### config.mk
export PLATFORM = ihp-sg13g2
export DESIGN_NAME = tick_scheduler
export DESIGN_NICKNAME = d
export VERILOG_FILES = /design/src/rtl/tick_scheduler.sv
export SDC_FILE = /design/constraint.sdc
export NUM_CORES = 1
export LEC_CHECK = 0
export ABC_AREA = 1
export BUFFER_PORTS_ARGS = -buffer_cell sg13g2_buf_2
export CAP_MARGIN = 20
export CORE_MARGIN = 22
export CORE_UTILIZATION = 40
export CTS_CLUSTER_SIZE = 4
export DETAILED_ROUTE_END_ITERATION = 10
export GPL_TIMING_DRIVEN = 1
export HOLD_SLACK_MARGIN = 0.06
export PLACE_DENSITY_LB_ADDON = 0.08
export SYNTH_ARGS = -nofsm -noshare
export SYNTH_HDL_FRONTEND = slang
export SYNTH_SLANG_ARGS = --single-unit
### constraint.sdc
create_clock -name clk_100MHz -period 2.6 [get_ports clk_100MHz]
set_clock_uncertainty 0.15 [all_clocks]
set_input_delay 0.13 -clock clk_100MHz [delete_from_list [all_inputs] [get_ports clk_100MHz]]
set_output_delay 0.13 -clock clk_100MHz [all_outputs]
set_load 0.05 [all_outputs]
### src/rtl/tick_scheduler.sv
// Programmable multi-channel clock-enable generator: each channel emits a one-cycle
// tick every (div+1) cycles plus a slow_clk level that toggles on every tick.
module tick_scheduler #(
  parameter int NUM_CH      = 2,
  parameter int CNT_W       = 24,
  parameter int DEFAULT_DIV = 262143,
  localparam int CH_W       = (NUM_CH > 1) ? $clog2(NUM_CH) : 1
) (
  input  logic              clk_100MHz,
  input  logic              rst,
  input  logic              cfg_we,
  input  logic [CH_W-1:0]   cfg_ch,
  input  logic [CNT_W-1:0]  cfg_div,
  output logic              cfg_err,
  input  logic [NUM_CH-1:0] run_en,
  input  logic              sync_req,
  output logic [NUM_CH-1:0] tick,
  output logic [NUM_CH-1:0] slow_clk
);

  localparam int NUM_W = CH_W + 1;

  typedef enum logic {
    IDLE = 1'b0,
    RUN  = 1'b1
  } state_t;

  logic cfg_valid_s;
  logic cfg_err_r;

  assign cfg_valid_s = ({1'b0, cfg_ch} < NUM_W'(NUM_CH));
  assign cfg_err     = cfg_err_r;

  // Flag writes aimed at a channel that does not exist
  always_ff @(posedge clk_100MHz) begin
    if (rst) begin
      cfg_err_r <= 1'b0;
    end else begin
      cfg_err_r <= cfg_we & ~cfg_valid_s;
    end
  end

  for (genvar i = 0; i < NUM_CH; i++) begin : g_ch
    state_t           state_r, state_s;
    logic [CNT_W-1:0] cnt_r, cnt_s;
    logic [CNT_W-1:0] act_r, act_s;
    logic [CNT_W-1:0] shadow_r;
    logic             tick_r, tick_s;
    logic             slow_r, slow_s;
    logic             wr_s;

    assign wr_s        = cfg_we & cfg_valid_s & (cfg_ch == CH_W'(i));
    assign tick[i]     = tick_r;
    assign slow_clk[i] = slow_r;

    // State register
    always_ff @(posedge clk_100MHz) begin
      if (rst) begin
        state_r <= IDLE;
      end else begin
        state_r <= state_s;
      end
    end

    // Next-state decode: the run level alone moves a channel between IDLE and RUN
    always_comb begin
      state_s = state_r;
      case (state_r)
        IDLE: begin
          if (run_en[i]) state_s = RUN;
          else           state_s = IDLE;
        end
        RUN: begin
          if (run_en[i]) state_s = RUN;
          else           state_s = IDLE;
        end
        default: state_s = IDLE;
      endcase
    end

    // Datapath next values; priority is run_en low > sync_req > terminal count > increment
    always_comb begin
      cnt_s  = cnt_r;
      act_s  = act_r;
      tick_s = 1'b0;
      slow_s = slow_r;
      case (state_r)
        IDLE: begin
          cnt_s  = '0;
          slow_s = 1'b0;
          if (run_en[i]) act_s = shadow_r;
          else           act_s = act_r;
        end
        RUN: begin
          if (!run_en[i]) begin
            cnt_s  = '0;
            slow_s = 1'b0;
          end else if (sync_req) begin
            cnt_s  = '0;
            slow_s = 1'b0;
            act_s  = shadow_r;
          end else if (cnt_r == act_r) begin
            // Divisor changes are adopted only here, so no period is ever cut short
            cnt_s  = '0;
            tick_s = 1'b1;
            slow_s = ~slow_r;
            act_s  = shadow_r;
          end else begin
            cnt_s  = cnt_r + CNT_W'(1);
          end
        end
        default: begin
          cnt_s  = '0;
          slow_s = 1'b0;
        end
      endcase
    end

    // Datapath and output registers
    always_ff @(posedge clk_100MHz) begin
      if (rst) begin
        cnt_r    <= '0;
        act_r    <= CNT_W'(DEFAULT_DIV);
        shadow_r <= CNT_W'(DEFAULT_DIV);
        tick_r   <= 1'b0;
        slow_r   <= 1'b0;
      end else begin
        cnt_r  <= cnt_s;
        act_r  <= act_s;
        tick_r <= tick_s;
        slow_r <= slow_s;
        if (wr_s) shadow_r <= cfg_div;
      end
    end
  end

endmodule

### ihp-sg13g2_excerpts/config.mk
# From ihp-sg13g2/config.mk (excerpt)
# A value set with ?= is a default, which the design's own settings replace.
export DONT_USE_CELLS += \
sg13g2_lgcp_1 \
sg13g2_sighold \
sg13g2_slgcp_1 \
sg13g2_dfrbp_2
export IO_PLACER_V ?= Metal2
export IO_PLACER_H ?= Metal3
export CORE_MARGIN ?= 17.5
export PLACE_DENSITY ?= 0.65
export MIN_ROUTING_LAYER    ?= Metal2
export MAX_ROUTING_LAYER    ?= Metal5
### ihp-sg13g2_excerpts/tech.lef
# From ihp-sg13g2/lef/sg13g2_tech.lef (excerpt)
LAYER Metal2
  TYPE ROUTING ;
  DIRECTION VERTICAL ;
  PITCH 0.48 ;
  WIDTH 0.20 ;
END Metal2
LAYER Metal3
  TYPE ROUTING ;
  DIRECTION HORIZONTAL ;
  PITCH 0.42 ;
  WIDTH 0.20 ;
END Metal3
LAYER Metal4
  TYPE ROUTING ;
  DIRECTION VERTICAL ;
  PITCH 0.48 ;
  WIDTH 0.20 ;
END Metal4
LAYER Metal5
  TYPE ROUTING ;
  DIRECTION HORIZONTAL ;
  PITCH 0.42 ;
  WIDTH 0.20 ;
END Metal5
# From ihp-sg13g2/lef/sg13g2_stdcell.lef (excerpt)
SITE CoreSite
  CLASS CORE ;
  SIZE 0.48 BY 3.78 ;
END CoreSite
### ihp-sg13g2_excerpts/setRC.tcl
# From ihp-sg13g2/setRC.tcl (excerpt)
# Resistance in kohm and capacitance in pF, per um of wire. Final timing uses extracted values instead.
set_layer_rc -layer Metal2 -resistance 2.53519E-03 -capacitance 1.69121E-04
set_layer_rc -layer Metal3 -resistance 1.54329E-03 -capacitance 1.82832E-04
set_layer_rc -layer Metal4 -resistance 6.31424E-04 -capacitance 1.66454E-04
set_layer_rc -layer Metal5 -resistance 6.84051E-04 -capacitance 8.57431E-05
set_wire_rc -signal -resistance 2.07259E-03 -capacitance 1.73072E-04
set_wire_rc -clock -resistance 2.48603E-03 -capacitance 1.44812E-04
### ihp-sg13g2_excerpts/cells.lib
/* Excerpt of the cell library that the flow read, with its values unchanged. Cells: for some kinds
   of gate, the type with the most instances after synthesis of the first run. Some cells of the
   worst setup path after synthesis of the first run are included. Delay tables are given for some
   arcs of that path, cut to the rows and columns near its slews and loads. Further tables are
   examples, with their first few index points only. Other cells, attributes and tables are omitted.
   */
/* ihp-sg13g2/lib/sg13g2_stdcell_typ_1p20V_25C.lib */
library (sg13g2_stdcell_typ_1p20V_25C) {
  delay_model : table_lookup;
  capacitive_load_unit (1,pf);
  leakage_power_unit : "1pW";
  time_unit : "1ns";
  voltage_unit : "1V";
  nom_temperature : 25;
  nom_voltage : 1.2;
  operating_conditions (sg13g2_stdcell_typ_1p20V_25C) {
    process : 1;
    temperature : 25;
    voltage : 1.2;
  }
  power_lut_template (POWER_7x7ds1) {
    variable_1 : input_transition_time;
    variable_2 : total_output_net_capacitance;
  }
  lu_table_template (TIMING_DELAY_7x7ds1) {
    variable_1 : input_net_transition;
    variable_2 : total_output_net_capacitance;
  }
  power_lut_template (passive_POWER_7x1ds1) {
    variable_1 : input_transition_time;
  }
  cell (sg13g2_a21oi_1) {
    area : 9.072;
    cell_leakage_power : 114.477;
    pin (Y) {
      direction : "output";
      function : "!((A1*A2)+B1)";
    }
    pin (A1) {
      direction : "input";
      capacitance : 0.00301392;
    }
    pin (A2) {
      direction : "input";
      capacitance : 0.00304949;
    }
    pin (B1) {
      direction : "input";
      capacitance : 0.00287829;
    }
  }
  cell (sg13g2_dfrbpq_1) {
    area : 48.9888;
    cell_leakage_power : 510.516;
    pin (Q) {
      direction : "output";
      function : "IQ";
      timing () {
        related_pin : "CLK";
        timing_sense : non_unate;
        timing_type : rising_edge;
        cell_rise (TIMING_DELAY_7x7ds1) {
          index_1 ("0.0186, 0.0966");
          index_2 ("0.001, 0.0234, 0.039");
          values ( \
            "0.156312, 0.221556, 0.264872", \
            "0.193883, 0.259702, 0.303134" \
          );
        }
      }
    }
    pin (CLK) {
      direction : "input";
      capacitance : 0.00276968;
      internal_power () {
        rise_power (passive_POWER_7x1ds1) {
          index_1 ("0.0186, 0.0966");
          values ( \
            "0.0110468, 0.0106605" \
          );
        }
      }
    }
    pin (D) {
      direction : "input";
      capacitance : 0.00141962;
    }
    pin (RESET_B) {
      direction : "input";
      capacitance : 0.00508666;
    }
    ff (IQ,IQN) {
      clear : "RESET_B'";
      clocked_on : "CLK";
      next_state : "D";
    }
  }
  cell (sg13g2_inv_1) {
    area : 5.4432;
    cell_leakage_power : 63.0032;
    pin (Y) {
      direction : "output";
      function : "!(A)";
    }
    pin (A) {
      direction : "input";
      capacitance : 0.00286745;
    }
  }
  cell (sg13g2_nand2_2) {
    area : 10.8864;
    pin (Y) {
      direction : "output";
      function : "!(A*B)";
      timing () {
        related_pin : "A";
        timing_sense : negative_unate;
        timing_type : combinational;
        cell_fall (TIMING_DELAY_7x7ds1) {
          index_1 ("0.0186, 0.0966, 0.174");
          index_2 ("0.001, 0.0468, 0.078");
          values ( \
            "0.027759, 0.128487, 0.194985", \
            "0.0486642, 0.169885, 0.237191", \
            "0.0604594, 0.205843, 0.277278" \
          );
        }
      }
    }
    pin (A) {
      direction : "input";
      capacitance : 0.00559162;
    }
    pin (B) {
      direction : "input";
      capacitance : 0.00571313;
    }
  }
  cell (sg13g2_nand2b_2) {
    area : 14.5152;
    pin (Y) {
      direction : "output";
      function : "!(!A_N*B)";
      timing () {
        related_pin : "B";
        timing_sense : negative_unate;
        timing_type : combinational;
        cell_rise (TIMING_DELAY_7x7ds1) {
          index_1 ("0.0186, 0.0966, 0.174");
          index_2 ("0.001, 0.0468");
          values ( \
            "0.0202435, 0.0865096", \
            "0.0386663, 0.129232", \
            "0.0476274, 0.162803" \
          );
        }
      }
    }
    pin (A_N) {
      direction : "input";
      capacitance : 0.00219968;
    }
    pin (B) {
      direction : "input";
      capacitance : 0.00561566;
    }
  }
  cell (sg13g2_nand4_1) {
    area : 10.8864;
    pin (Y) {
      direction : "output";
      function : "!(A*B*C*D)";
      timing () {
        related_pin : "A";
        timing_sense : negative_unate;
        timing_type : combinational;
        cell_fall (TIMING_DELAY_7x7ds1) {
          index_1 ("0.0966, 0.174");
          index_2 ("0.001, 0.0234, 0.039");
          values ( \
            "0.0832838, 0.269501, 0.392465", \
            "0.101703, 0.302745, 0.426483" \
          );
        }
      }
    }
    pin (A) {
      direction : "input";
      capacitance : 0.00287103;
    }
    pin (B) {
      direction : "input";
      capacitance : 0.00301034;
    }
    pin (C) {
      direction : "input";
      capacitance : 0.00302907;
    }
    pin (D) {
      direction : "input";
      capacitance : 0.00299934;
    }
  }
  cell (sg13g2_nor2_1) {
    area : 7.2576;
    cell_leakage_power : 82.9235;
    pin (Y) {
      direction : "output";
      function : "!(A+B)";
    }
    pin (A) {
      direction : "input";
      capacitance : 0.00304068;
    }
    pin (B) {
      direction : "input";
      capacitance : 0.00291906;
    }
  }
  cell (sg13g2_nor2b_2) {
    area : 12.7008;
    pin (Y) {
      direction : "output";
      function : "!(A+!B_N)";
      timing () {
        related_pin : "B_N";
        timing_sense : positive_unate;
        timing_type : combinational;
        cell_rise (TIMING_DELAY_7x7ds1) {
          index_1 ("0.0186, 0.0966, 0.174");
          index_2 ("0.001, 0.0468");
          values ( \
            "0.0785573, 0.213982", \
            "0.116584, 0.252127", \
            "0.14183, 0.278166" \
          );
        }
      }
    }
    pin (A) {
      direction : "input";
      capacitance : 0.00567165;
    }
    pin (B_N) {
      direction : "input";
      capacitance : 0.00268047;
    }
  }
  cell (sg13g2_nor3_2) {
    area : 16.3296;
    pin (Y) {
      direction : "output";
      function : "!(A+B+C)";
      timing () {
        related_pin : "C";
        timing_sense : negative_unate;
        timing_type : combinational;
        cell_rise (TIMING_DELAY_7x7ds1) {
          index_1 ("0.0186, 0.0966, 0.174, 0.3294, 0.6408");
          index_2 ("0.001, 0.0468");
          values ( \
            "0.0462979, 0.253526", \
            "0.0695274, 0.282839", \
            "0.0837911, 0.313448", \
            "0.103388, 0.372808", \
            "0.131708, 0.469908" \
          );
        }
      }
    }
    pin (A) {
      direction : "input";
      capacitance : 0.00575969;
    }
    pin (B) {
      direction : "input";
      capacitance : 0.0057518;
    }
    pin (C) {
      direction : "input";
      capacitance : 0.00557185;
    }
  }
  cell (sg13g2_o21ai_1) {
    area : 9.072;
    cell_leakage_power : 126.64;
    pin (Y) {
      direction : "output";
      function : "!((A1+A2)*B1)";
      internal_power () {
        related_pin : "B1";
        rise_power (POWER_7x7ds1) {
          index_1 ("0.0186, 0.0966");
          index_2 ("0.001, 0.0234, 0.039");
          values ( \
            "0.00172614, 0.00224959, 0.00224182", \
            "0.00156982, 0.00200902, 0.00204874" \
          );
        }
      }
    }
    pin (A1) {
      direction : "input";
      capacitance : 0.00337155;
    }
    pin (A2) {
      direction : "input";
      capacitance : 0.0033406;
    }
    pin (B1) {
      direction : "input";
      capacitance : 0.00320963;
    }
  }
}
## The excerpt's cells in the synthesized netlist of the first run

Instances and area:

| library cell | number | area of all instances (µm²) |
|---|---|---|
| dfrbpq_1 | 150 | 7348.3 |
| inv_1 | 126 | 685.8 |
| o21ai_1 | 101 | 916.3 |
| a21oi_1 | 87 | 789.3 |
| nor2_1 | 58 | 420.9 |
| nand4_1 | 14 | 152.4 |
| nor3_2 | 8 | 130.6 |
| nand2_2 | 3 | 32.7 |
| nand2b_2 | 1 | 14.5 |
| nor2b_2 | 1 | 12.7 |
| types not in the excerpt (17) | 195 | 1941.2 |
| total | 744 | 12444.8 |

## Worst setup path after synthesis of the first run, arc by arc

Ideal clock, no wire load.

| start of the path | value |
|---|---|
| path kind | register -> register |
| launch clock arrival | 0.0000 ns |

Arcs:

| library cell | arc | edge in and out | input transition (ns) | fanout | load capacitance (pF) | arc delay (ns) |
|---|---|---|---|---|---|---|
| dfrbpq_1 | CLK->Q | rise->rise | 0.0000 | 4 | 0.0168 | 0.1933 |
| nand2_2 | A->Y | rise->fall | 0.0779 | 3 | 0.0111 | 0.0692 |
| nor3_2 | C->Y | fall->rise | 0.0547 | 4 | 0.0118 | 0.1065 |
| nand4_1 | A->Y | rise->fall | 0.1136 | 3 | 0.0111 | 0.1724 |
| nor3_2 | C->Y | fall->rise | 0.1648 | 4 | 0.0118 | 0.1358 |
| nand4_1 | A->Y | rise->fall | 0.1285 | 3 | 0.0111 | 0.1773 |
| nor3_2 | C->Y | fall->rise | 0.1669 | 5 | 0.0147 | 0.1508 |
| nand4_1 | A->Y | rise->fall | 0.1453 | 4 | 0.0139 | 0.2076 |
| nor3_2 | C->Y | fall->rise | 0.1972 | 4 | 0.0151 | 0.1594 |
| nand2_2 | A->Y | rise->fall | 0.1519 | 2 | 0.0078 | 0.0775 |
| nand2b_2 | B->Y | fall->rise | 0.0576 | 1 | 0.0027 | 0.0324 |
| nor2b_2 | B_N->Y | rise->rise | 0.0251 | 1 | 0.0014 | 0.0829 |

| end of the path | value |
|---|---|
| arrival time | 1.5653 ns |
| data required time | 2.3308 ns |
| slack | 0.7655 ns |

==> flow_summary_export.csv, run 1 <==
group,metric,value,unit
run_status,status,"finished with violations",
run_status,violations,"fanout limit",
timing,worstMarginPinSlew,0.2985,ns
clock_network,cts_buffers,49,
clock_network,cts_root_buffer,"buf_8",
timing,setup_viol,0,
worst_setup_path,crit_fanout,8,
worst_setup_path,crit_arrival,2.28,ns
detailed_routing,antenna_left,0,
detailed_routing,via_per_inst,5.099,
clock_network,ctsHtreeMaxLevel,5,
worst_setup_path,cp-start-kind,"flip-flop",
worst_setup_path,cp_top_family,"simple AND/OR/NAND/NOR gates",
worst_setup_path,cp_num_buf_inv,3,
floorplan,initial_core_util,40.63,%
detailed_routing,routed-wl-metal3,10530,um
timing,drv_slew,0,
synthesis,ys_seq_elements,150,
detailed_routing,drt_first_pass_iters,4,
clock_network,clk_pin_slew,0.03,ns
floorplan,dieArea,48570,sq um
detailed_routing,drt_wl_total,22210,um
clock_network,insertion_delay,0.37,ns
clock_network,postCtsSetupRepairBufs,0,
worst_hold_path,min_path_type,"reg2reg",
floorplan,core,30630,sq um
placement,dp_hpwl,17120,um
clock_network,cts_tree,"built",
worst_setup_path,cp_slowest_cell,"or4_1",
timing,rsz0062_at_grt,"false",
run,maxCapViolations,0,
layout,layout_common_cells,"dfrbpq_1, tiehi, inv_1",
layout,utilization,52.72,%
layout,n_antenna_cell,0,
synthesis,ys_seq_area_share,59.05,%
layout,final_net_count,1064,
worst_setup_path,path_cells,"xor2_1, nor4_1, nand4_1, or4_1, nand3_1, nand2_1, inv_1, buf_2, buf_2, a21oi_1, o21ai_1",
timing,drv_fanout,1,
detailed_routing,drc_errors,0,
synthesis,synth_cell_types,27,
timing,fin_crit,2.190,ns
detailed_routing,wl_per_cell,21.34,um
detailed_routing,drt_iter0_markers,155,
synthesis,synth_area,12440,sq um
layout,multi_input_area,4113,sq um
synthesis,synth_cells,744,
placement,io_buffers,34,
worst_setup_path,cp_common_cell,"buf_2",
layout,syn_to_final_growth,29.77,%
clock_network,cts_buffer_depth,3,
global_routing,grt_pass1_vias,5738,
timing,slew_headroom,88.10,%
placement,finalWeightedCongestion,0.5271,
timing,hold_viol,0,
floorplan,die_h,220.4,um
floorplan,io_pins,36,
global_routing,antenna_found_initial,0,
timing,finalSetupTns,0,ns
detailed_routing,route.metal4.wl,533,um
clock_network,cts.sinks,150,
power,leakagePower,992.4,nW
floorplan,num_rows,46,
worst_setup_path,end_kind,"flip-flop",
worst_setup_path,worstPathRequired,2.69,ns
timing,min_period_over_period,84.23,%
layout,seq_area,7348,sq um
detailed_routing,num_vias,5308,
worst_setup_path,max_stage_delay,0.32,ns
power,power.density,375.0,nW/um^2
layout,drive_gt1_share,9.414,%
timing,fmax,456.7,MHz
synthesis,syn_area_per_cell,16.73,sq um
layout,fillers,1765,
global_routing,track_usage,6.383,%
floorplan,die_x,220.4,um
detailed_routing,wl_metal2,11140,um
synthesis,ys_warn_count,1,
global_routing,grt_pass1_wl,35630,um
global_routing,overflow,0,
floorplan,taps,0,
global_routing,grt_max_degree,17,
power,ir_drop,0.006864,V
worst_setup_path,crit_type,"reg2reg",
-- power breakdown --
part / internal (mW) / switching (mW)
logic: 0.108 / 0.148
registers: 3.13 / 0.0373
clock network: 1.83 / 0.794
-- synthesized netlist by cell type (all sizes together) --
library cell / n / area, sq um
dfrbpq: 150 / 7348
inv: 126 / 685.8
o21ai: 101 / 916.3
a21oi: 87 / 789.3
nor2: 58 / 420.9
nor3: 50 / 511.7
buf: 39 / 283.0
nand2: 28 / 214.1
xnor2: 22 / 319.3
xor2: 16 / 232.2
nand4: 14 / 152.4
nor2b: 13 / 121.6
a21o: 12 / 152.4
nand3: 7 / 63.50
nand2b: 6 / 59.88
a22oi: 5 / 54.24
a221oi: 3 / 43.55
nor4: 2 / 21.77
and3: 1 / 12.70
nand3b: 1 / 12.70
or4: 1 / 14.52
tiehi: 1 / 7.258
tielo: 1 / 7.258
-- flip-flops by register name (all words and copies together) (netlist names) --
register and flops:
g_ch.act_r 48, g_ch.cnt_r 48, g_ch.shadow_r 48, g_ch.slow_r 2
g_ch.state_r 2, g_ch.tick_r 2
-- kinds of logic (layout without fill, tap and decap cells) --
group	after synthesis	in the layout	synth area share, %
buffers and inverters	165	313	7.786
flip-flops	150	150	59.05
other	2	151	0.1166
AO/OA/AOI/OAI	208	208	15.72
AND/OR/NAND/NOR	181	181	12.90
XOR/XNOR	38	38	4.432
-- worst reg2reg max path: cells and delay by family, from the launching register on --
kind,cells,stage delay (ns)
compound gates,2,0.13
xor+xnor,1,0.11
flops,1,0.20
simple gates,5,0.92
buf+inv,3,0.54
-- repair_timing --
action                    4_1_cts  5_1_grt
hold buffers                   39        0
resized for setup               0        0
hold endpoints to repair       71        0
-- final cells by class --
type	instances	share of cell area (%)
inverter	126	4.247
multi-input combinational	427	25.47
tie	151	6.786
sequential	150	45.50
timing repair buffer	128	8.347
clock buffer	49	9.314
clock inverter	10	0.3370
-- per-layer routing --
metal | track usage (%) | up-vias | share of wire [%]
Metal1 | - | 2990 | -
Metal2 | 14.77 | 2265 | 50
Metal3 | 10.82 | 53 | 47
Metal4 | 0.4037 | 0 | 2.4
Metal5 | 0 | - | 0
-- per-stage QoR --
stage                     instances  worst slack [ns]  hold slack (ns)  cell area [sq um]  total power [mW]
final                          1041            0.4101           0.1506              16150             6.056
after global routing           1041            0.1318           0.1664              16150             6.257
after CTS                      1041            0.3020           0.1537              16150             6.099
after detailed placement        943            0.3121           0.1452              13950             3.412
after global placement          942            0.3337           0.1431              13950             3.407
after floorplan                 893            0.7655          0.07961              13530             3.328
-- path summary, 6_finish.rpt --
kind                           from  slack, ns           endpoint  cells after the start
hold reg to reg   g_ch[1].act_r[18]       0.15  g_ch[1].act_r[18]                      2
hold / removal    g_ch[1].act_r[18]       0.15  g_ch[1].act_r[18]                      2
setup reg to reg   g_ch[1].cnt_r[7]       0.41   g_ch[1].act_r[2]                     11
setup / recovery   g_ch[1].cnt_r[7]       0.41   g_ch[1].act_r[2]                     11
No activity file was read; power rests on OpenSTA's default activity.
==> inputs of run 2 (changes only) <==
==> constraint.sdc (replaced) <==
create_clock -name clk_100MHz -period 2 [get_ports clk_100MHz]
set_clock_uncertainty 0.15 [all_clocks]
set_input_delay 0.1 -clock clk_100MHz [delete_from_list [all_inputs] [get_ports clk_100MHz]]
set_output_delay 0.1 -clock clk_100MHz [all_outputs]
set_load 0.05 [all_outputs]
==> run 2 against run 1 <==
The flow still finishes with violations (fanout limit). Die area is the same. Critical path type unchanged. Sequential share of layout area shrank 0.38 points. Critical path depth grew 1.
==> flow_summary_export.csv, run 2 (synthesis results as in run 1) <==
group,metric,value,unit
detailed_routing,drc_errors,0,
worst_setup_path,crit_fanout,5,
worst_hold_path,min_path_type,"in2reg",
timing,worstMarginPinSlew,0.2336,ns
floorplan,dieArea,48570,sq um
layout,syn_to_final_growth,31.02,%
layout,final_net_count,1078,
worst_setup_path,path_cells,"nand2_2, nor3_2, nand4_1, nor3_2, nand4_1, nor3_2, nand4_1, nor3_2, buf_2, nand3_1, nand2_1, nor2b_1",
timing,fmax,507.6,MHz
detailed_routing,num_vias,5465,
layout,final_cells,1055,
worst_setup_path,reg2reg_from,"g_ch[0].cnt_r[0]",
layout,reg.largest.list,"g_ch.act_r (48), g_ch.cnt_r (48), g_ch.shadow_r (48)",
power,leakagePower,989.0,nW
floorplan,die_x,220.4,um
timing,fin_crit,1.970,ns
detailed_routing,drt_iter0_markers,163,
timing,min_period_over_period,98.51,%
clock_network,cts_buffers,49,
global_routing,track_usage,6.313,%
global_routing,grt_pass1_wl,35470,um
clock_network,cts_buffer_depth,3,
global_routing,grt_max_degree,17,
run,maxCapViolations,0,
global_routing,overflow,0,
timing,hold_ws,0.1063,ns
worst_setup_path,cp-start-kind,"flip-flop",
timing,drv_fanout,1,
placement,dp_hpwl,16940,um
worst_setup_path,crit_type,"reg2reg",
timing,drv_slew,0,
placement,io_buffers,34,
worst_setup_path,ff2ff_path_depth,12,
worst_setup_path,worstPathRequired,2.11,ns
layout,mostFrequentLayoutCell,"tiehi",
clock_network,ctsHtreeMaxLevel,5,
layout,layout_common_cells,"tiehi, dfrbpq_1, inv_1",
clock_network,insertion_delay,0.37,ns
worst_setup_path,cp_slowest_cell,"nand4_1",
detailed_routing,antenna_left,0,
timing,setup_viol,0,
layout,n_antenna_cell,0,
placement,finalWeightedCongestion,0.5248,
timing,hold_viol,0,
worst_hold_path,hp-start,"rst",
power,power.density,482.9,nW/um^2
timing,rsz0062_at_grt,"true",
detailed_routing,via_per_inst,5.180,
layout,drive_gt1_share,11.37,%
power,ir_drop,0.005740,V
floorplan,core,30630,sq um
floorplan,io_pins,36,
detailed_routing,drt_wl_total,22280,um
worst_setup_path,crit_arrival,2.08,ns
placement,post-place-cells,948,
worst_hold_path,min_delay_path_depth,3,
timing,slew_headroom,90.69,%
clock_network,cts.sinks,150,
floorplan,die_h,220.4,um
detailed_routing,drt_first_pass_iters,4,
worst_setup_path,cp_common_cell,"nor3_2",
floorplan,taps,0,
worst_setup_path,max_stage_delay,0.22,ns
worst_hold_path,whs_endpoint,"g_ch[0].state_r",
clock_network,cts_tree,"built",
worst_setup_path,r2r_end,"g_ch[0].cnt_r[23]",
floorplan,num_rows,46,
clock_network,clk_pin_slew,0.03,ns
power,total_power,7.874,mW
run_status,violations,"fanout limit",
layout,fillers,1735,
floorplan,initial_core_util,40.63,%
global_routing,antenna_found_initial,0,
clock_network,cts_root_buffer,"buf_8",
worst_setup_path,ff2ff_setup_slack,0.03,ns
run_status,status,"finished with violations",
detailed_routing,wl_per_cell,21.12,um
worst_setup_path,end_kind,"flip-flop",
global_routing,grt_pass1_vias,5728,
## run 2: cell types whose count changed in the layout (fill, tap and decap cells not counted)
| cell | before | now |
|---|---|---|
| buf_2 | 36 | 47 |
| dfrbpq_1 | 150 | 145 |
| dfrbpq_2 | 0 | 5 |
| dlygate4sd3_1 | 39 | 34 |
| buf_1 | 53 | 57 |
| buf_8 | 33 | 37 |
| inv_1 | 136 | 135 |
| inv_2 | 0 | 1 |
| nor2_1 | 58 | 57 |
| nor2_2 | 0 | 1 |
## run 2: area by class of cell
type	count	area, sq um	area share (%)
Inverter	126	687.7	4.217
Multi-Input combinational cell	427	4117	25.25
Timing Repair Buffer	142	1490	9.135
Tie cell	151	1096	6.721
Sequential cell	150	7357	45.12
Clock buffer	49	1504	9.224
Clock inverter	10	54.43	0.3338
## run 2: metal layers
layer	vias to the layer above	GRT usage [%]	wire (um)	part of all wire (%)
Metal4	2	0.5597	806	3.6
Metal2	2353	14.29	10840	49
Metal5	-	0	3	0.013
Metal3	91	10.83	10630	48
Metal1	3019	-	-	-
## run 2: critical path, delay by kind of cell, from the launching register on
kind / cells / cell delay (ns)
AND/OR/NAND/NOR: 11 / 1.39
flip-flops: 1 / 0.20
buffers and inverters: 1 / 0.11
## run 2: repair_timing
item	in CTS	in global routing
resized for setup	0	8
setup buffers	0	14
hold buffers	34	0
hold endpoints to repair	73	0
endpoints found under the setup margin	0	24
## run 2: stage by stage
stage / setup WS [ns] / cell area [sq um] / utilization, % / setup TNS [ns]
floorplan: 0.1655 / 13530 / - / 0
global placement: 0.1276 / 14070 / 45.94 / 0
detailed placement: 0.06762 / 14070 / 45.94 / 0
CTS: 0.06841 / 16180 / 52.84 / 0
global route: -0.1081 / 16310 / 53.23 / -0.3055
finish: 0.02981 / 16310 / 53.23 / 0
## run 2: where the power goes
part           internal (mW)  switching [mW]
Clock                   2.38            1.03
Combinational          0.143           0.193
Sequential              4.07          0.0462
Total                   6.60            1.27
## run 2: worst max path at each step
stage / to / start
final: g_ch[0].cnt_r[23] / g_ch[0].cnt_r[0]
after global routing: g_ch[0].cnt_r[23] / g_ch[0].cnt_r[0]
after CTS: g_ch[0].cnt_r[23] / g_ch[0].cnt_r[0]
after detailed placement: g_ch[0].cnt_r[23] / g_ch[0].cnt_r[0]
after global placement: g_ch[0].cnt_r[23] / g_ch[0].cnt_r[0]
after floorplan: g_ch[1].cnt_r[23] / g_ch[1].cnt_r[0]
